==> src/rtl/mux_1_4_en_s4.sv <==
// Four-to-one single-bit mux with active-high enable and a one-hot select view,
// plus a registered copy of both for downstream synchronous logic.
module mux_1_4_en_s4 (
    input  logic       clk,
    input  logic       rst_n,
    input  logic       en,
    input  logic [1:0] sel,
    input  logic [3:0] in,
    output logic       out,
    output logic [3:0] sel_oh,
    output logic       out_q,
    output logic [3:0] sel_oh_q
);

    // Stage 0: combinational select; the ternary lets an unknown en propagate as X
    always_comb begin
        sel_oh = en ? (4'b0001 << sel) : 4'b0000;
        out    = en ? in[sel] : 1'b0;
    end

    // Stage 1: registered copy, cleared asynchronously and reloaded every cycle
    always_ff @(posedge clk or negedge rst_n) begin
        if (!rst_n) begin
            out_q    <= 1'b0;
            sel_oh_q <= 4'b0000;
        end else begin
            out_q    <= out;
            sel_oh_q <= sel_oh;
        end
    end

endmodule

==> config.mk <==
export PLATFORM = asap7
export DESIGN_NAME = mux_1_4_en_s4
export DESIGN_NICKNAME = d
export VERILOG_FILES = /design/src/rtl/mux_1_4_en_s4.sv
export SDC_FILE = /design/constraint.sdc
export NUM_CORES = 1
export LEC_CHECK = 0
export ABC_AREA = 1
export BUFFER_PORTS_ARGS = -buffer_cell BUFx2_ASAP7_75t_R
export CAP_MARGIN = 30
export CORE_AREA = 1 1 5.1 5.3
export CORNER = WC
export CTS_CLUSTER_SIZE = 8
export DETAILED_ROUTE_END_ITERATION = 6
export DIE_AREA = 0 0 6.1 6.3
export HOLD_SLACK_MARGIN = 15.0
export PLACE_DENSITY = 0.56
export SLEW_MARGIN = 10
export SYNTH_ARGS = -nofsm -noshare
export SYNTH_HDL_FRONTEND = slang
export SYNTH_SLANG_ARGS = --single-unit
==> constraint.sdc <==
# times in ps, capacitances in fF
create_clock -name clk -period 117 [get_ports clk]
set_clock_uncertainty 5 [all_clocks]
set_input_delay 23.4 -clock clk [delete_from_list [all_inputs] [get_ports clk]]
set_output_delay 23.4 -clock clk [all_outputs]
set_load 1 [all_outputs]
==> results of run 1 <==
synth_stat cells:
| master | n | share of area |
|---|---|---|
| AND2x2 | 2 | 0.051 |
| AND3x1 | 4 | 0.10 |
| AOI21x1 | 1 | 0.034 |
| DFFASRHQNx1 | 5 | 0.55 |
| INVx1 | 10 | 0.13 |
| NOR2x1 | 2 | 0.051 |
| OAI21x1 | 2 | 0.068 |
| TIEHIx1 | 1 | 0.013 |
routing by layer:
metal,routed length (um),part of all wire,vias up,track usage
M7,0,0,-,0
M6,0,0,0,0
M5,7,0.091,0,0.03700
M4,14,0.18,10,0.02523
M3,38,0.49,26,0.05370
M2,16,0.21,159,0.03616
M1,-,-,145,-
state kept, by name, summed over array words and instances (netlist names):
name      cells
sel_oh_q      4
out_q         1
layout by cell type, fill, tap and decap left out, drive strengths merged:
cell type | Yosys | final
DFFASRHQN | 5 | 5
AND3 | 4 | 4
OAI21 | 2 | 2
NOR2 | 2 | 2
TIEHI | 1 | 5
AOI21 | 1 | 1
INV | 10 | 10
AND2 | 2 | 2
BUF | 0 | 33
timing repair:
| item | in CTS | in global routing |
|---|---|---|
| resized for setup | 29 | 6 |
| pin swaps | 10 | 6 |
| setup endpoints to repair | 12 | 11 |
| endpoints found under the hold margin | 6 | 0 |
| setup buffers | 5 | 2 |
| hold buffers | 3 | 0 |
area by class of cell:
cell class | instances | area [um2] | area share
Clock buffer | 4 | 0.2916 | 0.03650
Sequential cell | 5 | 1.895 | 0.2372
Tap cell | 30 | 0.8748 | 0.1095
Inverter | 10 | 0.6124 | 0.07664
Timing Repair Buffer | 29 | 2.931 | 0.3668
Tie cell | 5 | 0.2187 | 0.02737
Multi-Input combinational cell | 11 | 1.166 | 0.1460
logic make-up (layout without fill, tap and decap cells):
family                 Yosys count  in the layout
AOI/OAI and AO/OA                3              3
buffers and inverters           10             43
DFF                              5              5
other                            1              5
and+or+nand+nor                  8              8
worst max-delay path, delay by kind of cell, from the launching register on:
family                 cells  cell delay [ps]
buffers and inverters      2               44
DFF                        1               83
worst min-delay path by stage:
stage                       from           to  slack, ps  depth (start not counted)
after detailed placement   rst_n  sel_oh_q[3]         15                          1
final                     sel[1]  sel_oh_q[2]         18                          3
after global placement     rst_n  sel_oh_q[3]         15                          1
after floorplan            rst_n        out_q        -10                          0
after CTS                 sel[1]        out_q         14                          4
after global routing      sel[1]  sel_oh_q[2]         16                          3
power breakdown:
part	switching, W	internal (W)	leakage [nW]
Sequential	0.000000440	0.0000275	9.99
Clock	0.0000155	0.0000266	3.77
Combinational	0.0000120	0.0000198	90.0
Total	0.0000280	0.0000740	104
stage by stage:
| stage | setup TNS (ps) | std cells | cell area (um2) | util |
|---|---|---|---|---|
| finish | -709.3 | 94 | 7.990 | 0.4871 |
| global route | -761.8 | 94 | 7.990 | 0.4871 |
| CTS | -662.9 | 92 | 7.742 | 0.4720 |
| detailed placement | -789.7 | 80 | 6.094 | 0.3716 |
| global placement | -795.3 | 80 | 6.094 | 0.3716 |
| floorplan | -54.59 | 31 | 3.835 | - |
==> flow_metrics.env, run 1 <==
export IMPL_status="complete, but fails checks"
export IMPL_violations="negative setup slack"
export IMPL_final_fill_count=92
export IMPL_p_leak_nw=103.8
export IMPL_area_growth_pct=133.2
export IMPL_crit_chain="INVx1 > BUFx3"
export IMPL_fin_total_pwr_w=0.0001020
export IMPL_synth_seq_cells=5
export IMPL_place_congestion=0.4806
export IMPL_grt_first_pass_wirelength_um=131
export IMPL_holdWs_ps=17.58
export IMPL_dieArea_um2=38.43
export IMPL_synthSimpleGateAreaFrac=0.2043
export IMPL_synth_xor_area_frac=0
export IMPL_critPathLaunch="out_q"
export IMPL_cp_endpoint="out_q"
export IMPL_fp_row_count=15
export IMPL_io_buffers=18
export IMPL_power_density_nw_per_um2=12770
export IMPL_end_kind="output pin"
export IMPL_gr_total_overflow=0
export IMPL_fin_crit_ps=207.7
export IMPL_synth_compound_area_frac=0.1021
export IMPL_hold_path_class="input pin to flop"
export IMPL_design_core_area_um2=16.40
export IMPL_cts_inserted_buffers=3
export IMPL_worst_slew_pin_slew_ps=33.64
export IMPL_slew_headroom=0.8949
export IMPL_synth_cell_types=8
export IMPL_synth_comb_area_leader="simple AND/OR/NAND/NOR gates"
export IMPL_fp_dieW_um=6.100
export IMPL_cp_max_fo=1
export IMPL_postLayoutSetupSlackWorst_ps=-90.67
export IMPL_drv_slew=0
export IMPL_viasPerCell=3.617
export IMPL_cts_root_buffer="BUFx2"
export IMPL_critPathMaxStageDelay_ps=83
export IMPL_drt_iter0_markers=0
export IMPL_worst_endpoint_arrival_ps=179
export IMPL_ys_warn_count=1
export IMPL_num_antenna_cells=0
export IMPL_wire_per_inst_um=0.8191
export IMPL_antenna_left=0
export IMPL_ir_drop_v=0.002351
export IMPL_fin_crit_sh=1.775
export IMPL_drive_above_1_share=0.6094
export IMPL_fmax_ghz=4.815
export IMPL_htree_levels=1
export IMPL_clock_path_buffers=2
export IMPL_place_hpwl_um=61.80
export IMPL_final_nets=74
export IMPL_critical_path_class="flop to output pin"
export IMPL_critical_path_slowest_cell="DFFASRHQNx1"
export IMPL_seq_area_frac_synth=0.5532
export IMPL_hold_viol=0
export IMPL_io_pins=19
export IMPL_die_h_um=6.300
export IMPL_syn_inst=27
export IMPL_routed_wl_um=77
export IMPL_cap_violations=0
export IMPL_drt_pass1_iterations=1
export IMPL_synth_adder_area_share=0
export IMPL_worstSetupStartpointType="flop"
export IMPL_required_ps=89
export IMPL_place_ws_ps=-87.49
export IMPL_gr_usage_all_layers=0.03025
export IMPL_clkTransAtPathRegs_ps=18
export IMPL_rsz0062_at_grt="yes"
export IMPL_drc=0
export IMPL_grt_pass1_vias=328
export IMPL_cts_sinks=5
export IMPL_grt_max_degree=8
export IMPL_syn_area_per_cell_um2=0.1269
export IMPL_syn_cell_area_um2=3.426
export IMPL_vias=340
export IMPL_initial_core_util=0.2089
export IMPL_tritoncts="done"
export IMPL_setup_viol=12
No activity file was read; power rests on OpenSTA's default activity.
==> run 2, diff against run 1 <==
ABC_AREA = default   (was 1)
RECOVER_POWER = 100   (was default)
==> flow_metrics.env, run 2 <==
export IMPL_status="complete, but fails checks"
export IMPL_violations="negative setup slack"
export IMPL_fin_total_pwr_w=0.0001010
export IMPL_die_h_um=6.300
export IMPL_ys_flop_type="DFFASRHQNx1"
export IMPL_ir_drop_v=0.003155
export IMPL_final_area_um2=7.888
export IMPL_ys_warn_count=1
export IMPL_area_growth_pct=131.2
export IMPL_fp_row_count=15
export IMPL_wl_m3_um=36
export IMPL_drive_above_1_share=0.6774
export IMPL_io_pins=19
export IMPL_worst_endpoint_arrival_ps=189
export IMPL_yosysTopAreaCell="DFFASRHQNx1"
export IMPL_critPathBufInv=2
export IMPL_fin_util=0.4809
export IMPL_m4_length_um=12
export IMPL_syn_area_per_cell_um2=0.1483
export IMPL_syn_inst=23
export IMPL_synthTopCellsByArea="DFFASRHQNx1 (56%), AND3x1 (10%), INVx1 (9.0%)"
export IMPL_setup_viol=15
export IMPL_hold_viol=0
export IMPL_end_kind="output pin"
export IMPL_slew_headroom=0.8952
export IMPL_drv_slew=0
export IMPL_yosysMostFrequentCell="INVx1"
export IMPL_seq_area_frac_synth=0.5556
export IMPL_tritoncts="done"
export IMPL_final_fill_count=91
export IMPL_fin_crit_sh=1.859
export IMPL_gr_usage_all_layers=0.02889
export IMPL_syn_cell_area_um2=3.412
export IMPL_p_leak_nw=105.0
export IMPL_power_density_nw_per_um2=12810
export IMPL_cts_inserted_buffers=3
export IMPL_vias=316
export IMPL_postLayoutSetupSlackWorst_ps=-100.5
export IMPL_viasPerCell=3.435
export IMPL_required_ps=89
export IMPL_wire_per_inst_um=0.7935
export IMPL_synth_seq_cells=5
export IMPL_place_ws_ps=-126.7
export IMPL_synth_common_cells="INVx1 (7), DFFASRHQNx1 (5), AND3x1 (4)"
export IMPL_synth_top_area_frac=0.5556
export IMPL_fp_dieW_um=6.100
export IMPL_drt_pass1_iterations=2
export IMPL_crit_chain="BUFx12f > AND2x4 > AO211x2 > OA211x2 > BUFx3"
export IMPL_clock_path_buffers=2
export IMPL_highest_layer="M5"
export IMPL_design_core_area_um2=16.40
export IMPL_multiInputGateArea_um2=1.021
export IMPL_fin_crit_ps=217.5
export IMPL_critPathMaxStageDelay_ps=55
export IMPL_mostFrequentLayoutCells="BUFx3 (18), BUFx2 (13), INVx1 (5), DFFASRHQNx1 (5), TIEHIx1 (5)"
export IMPL_routed_wl_um=73
export IMPL_fmax_ghz=4.597
export IMPL_hold_path_class="input pin to asynchronous set/reset pin"
export IMPL_drc=0
export IMPL_grt_max_degree=6
export IMPL_worstSetupStartpointType="input pin"
export IMPL_top_register="sel_oh_q"
export IMPL_final_nets=72
export IMPL_largest_reg_flops=4
export IMPL_clkTransAtPathRegs_ps=18
export IMPL_cts_sinks=5
export IMPL_critPathTopFamily="compound AO/OA/AOI/OAI gates"
export IMPL_cap_violations=0
export IMPL_layout_commonest_cell="BUFx3"
export IMPL_grt_first_pass_wirelength_um=127
export IMPL_worst_slew_pin_slew_ps=33.54
export IMPL_num_antenna_cells=0
export IMPL_async_flop_share=1.000
export IMPL_antenna_left=0
export IMPL_place_hpwl_um=62
export IMPL_place_congestion=0.4573
export IMPL_dieArea_um2=38.43
export IMPL_drt_m2_wl_um=17
export IMPL_critical_path_slowest_cell="OA211x2"
export IMPL_final_seq_area_um2=1.895
export IMPL_place_area_um2=5.992
export IMPL_htree_levels=1
export IMPL_critical_path_class="input pin to output pin"
export IMPL_rsz0062_at_grt="yes"
export IMPL_reg_top3="sel_oh_q x4, out_q x1"
export IMPL_initial_core_util=0.2080
export IMPL_cp_max_fo=4
export IMPL_synth_cell_types=10
export IMPL_cts_root_buffer="BUFx2"
export IMPL_grt_pass1_vias=365
export IMPL_drt_iter0_markers=1
export IMPL_io_buffers=18
export IMPL_gr_total_overflow=0
-- run 2: cell count changes in the layout (fill, tap and decap cells not counted), sizes merged --
| cell | delta |
|---|---|
| INV | -3 |
| AOI21 | -1 |
| AO21 | +1 |
| AO211 | +1 |
| BUF | +3 |
| OA211 | +1 |
| OAI21 | -2 |
| NOR2 | -2 |
-- run 2: logic make-up after synthesis --
logic type / after synthesis / share of synthesized area
compound gates: 3 / 0.1282
flops: 5 / 0.5556
simple gates: 6 / 0.1709
buf+inv: 8 / 0.1325
other cells: 1 / 0.01282
-- run 2: metal layers --
metal  up-vias  GRT usage
M7           -          0
M6           0          0
M5           0    0.03808
M4           8    0.02523
M3          23    0.05126
M2         144    0.03093
M1         141          -
-- run 2: layout make-up --
class                           instances  area share
Clock buffer                            4     0.03697
Timing Repair Buffer                   32      0.4048
Sequential cell                         5      0.2403
Inverter                                7     0.04991
Tie cell                                5     0.02773
Multi-Input combinational cell          9      0.1294
Tap cell                               30      0.1109
-- run 2: through the flow --
step,setup TNS [ps],std cells,hold slack (ps)
after global placement,-953.7,78,15.44
after detailed placement,-967.0,78,15.37
after CTS,-844.2,89,26.74
final,-888.7,92,26.69
after global routing,-960.6,92,28.41
after floorplan,-178.3,27,-9.848
-- run 2: timing repair --
item / in CTS / in global routing
gates cloned: 0 / 0
resized for setup: 29 / 5
pin swaps: 6 / 2
endpoints found under the setup margin: 15 / 15
setup buffers: 4 / 3
hold buffers: 3 / 0
hold endpoints to repair: 5 / 0
-- run 2: worst paths after layout --
| check | from | end | slack (ps) | cells past startpoint |
|---|---|---|---|---|
| worst max-delay path | sel[1] | out | -101 | 5 |
| worst min-delay path | rst_n | sel_oh_q[3] | 27 | 4 |
| max in group asynchronous | rst_n | sel_oh_q[2] | 64 | 4 |
| min in group clk | en | sel_oh_q[2] | 29 | 3 |
-- run 2: power by group --
part | internal [W] | leakage (nW) | total (W) | switching, W
sequential | 0.0000279 | 10.1 | 0.0000283 | 0.000000474
clock | 0.0000266 | 3.77 | 0.0000420 | 0.0000154
combinational | 0.0000206 | 91.1 | 0.0000307 | 0.0000101
==> run 3, diff against run 2 <==
PLACE_DENSITY = 0.55   (was 0.56)
clock period = 230 ps   (was 117 ps; I/O delays follow)
==> flow_metrics.env, run 3 (synthesis gave the netlist of run 2 again) <==
export IMPL_grt_pass1_vias=346
export IMPL_critical_path_slowest_cell="OA211x2"
export IMPL_dieArea_um2=38.43
export IMPL_fmax_ghz=3.818
export IMPL_tritoncts="done"
export IMPL_cts_root_buffer="BUFx2"
export IMPL_io_pins=19
export IMPL_cts_inserted_buffers=3
export IMPL_place_hpwl_um=64.40
export IMPL_critical_path_class="input pin to output pin"
export IMPL_fp_row_count=15
export IMPL_critPathMaxStageDelay_ps=55
export IMPL_end_kind="output pin"
export IMPL_mostFrequentLayoutCells="BUFx2 (20), BUFx3 (9), INVx1 (6)"
export IMPL_power_density_nw_per_um2=6839
export IMPL_crit_chain="BUFx12f > AND2x4 > AO211x2 > OA211x2 > BUFx3"
export IMPL_grt_first_pass_wirelength_um=131
export IMPL_drive_above_1_share=0.6316
export IMPL_fin_util=0.4329
export IMPL_grt_max_degree=6
export IMPL_final_cells=87
export IMPL_final_nets=67
export IMPL_cts_setup_buffers=0
export IMPL_place_congestion=0.4630
export IMPL_drt_pass1_iterations=1
export IMPL_fin_crit_ps=261.9
export IMPL_p_leak_nw=81.53
export IMPL_worstSetupStartpointType="input pin"
export IMPL_clock_path_buffers=2
export IMPL_setup_viol=5
export IMPL_dpl_cell_count=81
export IMPL_top_register="sel_oh_q"
export IMPL_routed_wl_um=72
export IMPL_worst_endpoint_arrival_ps=211
export IMPL_drv_slew=0
export IMPL_cap_violations=0
export IMPL_final_area_um2=7.100
export IMPL_reg_top3="sel_oh_q x4, out_q x1"
export IMPL_status="complete, but fails checks"
export IMPL_area_growth_pct=108.1
export IMPL_initial_core_util=0.2080
export IMPL_gr_usage_all_layers=0.03024
export IMPL_largest_reg_flops=4
export IMPL_hold_viol=0
export IMPL_gr_total_overflow=0
export IMPL_num_antenna_cells=0
export IMPL_cts_sinks=5
export IMPL_slew_headroom=0.8919
export IMPL_hold_path_class="input pin to flop"
export IMPL_layout_commonest_cell="BUFx2"
export IMPL_htree_levels=1
export IMPL_design_core_area_um2=16.40
export IMPL_place_ws_ps=-50.67
export IMPL_rsz0062_at_grt="yes"
export IMPL_wire_per_inst_um=0.8276
export IMPL_antenna_left=0
export IMPL_required_ps=179
export IMPL_cp_max_fo=4
export IMPL_fin_total_pwr_w=0.00004856
export IMPL_vias=308
export IMPL_postLayoutSetupSlackWorst_ps=-31.92
export IMPL_drt_iter0_markers=0
export IMPL_fin_crit_sh=1.139
export IMPL_drc=0
export IMPL_worst_slew_pin_slew_ps=34.59
export IMPL_fp_dieW_um=6.100
export IMPL_viasPerCell=3.540
export IMPL_place_area_um2=6.138
export IMPL_die_h_um=6.300
export IMPL_clkTransAtPathRegs_ps=17
export IMPL_violations="negative setup slack"
export IMPL_io_buffers=18
export IMPL_ir_drop_v=0.001469
run 3: changes by cell type in the layout (fill, tap and decap cells not counted), sizes merged:
cell,change
BUF,-5
run 3: layout make-up:
cell class	count	area [um2]
fill	100	9.302
clock buffer	4	0.2916
inverter	7	0.3208
tap	30	0.8748
timing repair buffer	27	2.479
multi-input combinational	9	1.021
sequential	5	1.895
tie	5	0.2187
run 3: where the power goes:
group	switching (W)	internal [W]	leakage, nW	total, W
Sequential	0.000000241	0.0000142	10.1	0.0000144
Combinational	0.00000459	0.00000833	67.7	0.0000130
Clock	0.00000764	0.0000135	3.77	0.0000212
run 3: worst paths after layout:
kind,startpoint,endpoint,cells past startpoint
min in group asynchronous,rst_n,sel_oh_q[1],3
setup / recovery,sel[1],out,5
max in group asynchronous,rst_n,sel_oh_q[0],3
hold / removal,en,sel_oh_q[3],2
run 3: what timing repair did:
item                                    in CTS  in global routing
resized for setup                           19                  2
pin swaps                                    3                  2
endpoints found under the hold margin        5                  0
hold buffers                                 2                  0
endpoints found under the setup margin       9                  9
run 3: critical path, delay by kind of cell:
family / cells / cell delay, ps
buffers and inverters: 2 / 51
AND/OR/NAND/NOR: 1 / 26
AO/OA/AOI/OAI: 2 / 87
run 3: layer usage:
layer / part of all wire / wire (um) / track usage
M2: 0.21 / 15 / 0.03612
M4: 0.19 / 14 / 0.02523
M6: 0 / 0 / 0
M7: 0 / 0 / 0
M3: 0.47 / 34 / 0.05452
M5: 0.097 / 7 / 0.03591
run 3: through the flow:
step / setup TNS [ps] / hold slack, ps
2_1_floorplan: -5.318 / 12.75
3_3_place_gp: -139.1 / 38.16
3_5_place_dp: -143.8 / 38.03
4_1_cts: -63.09 / 26.35
5_1_grt: -133.3 / 24.13
6_report: -59.21 / 26.31
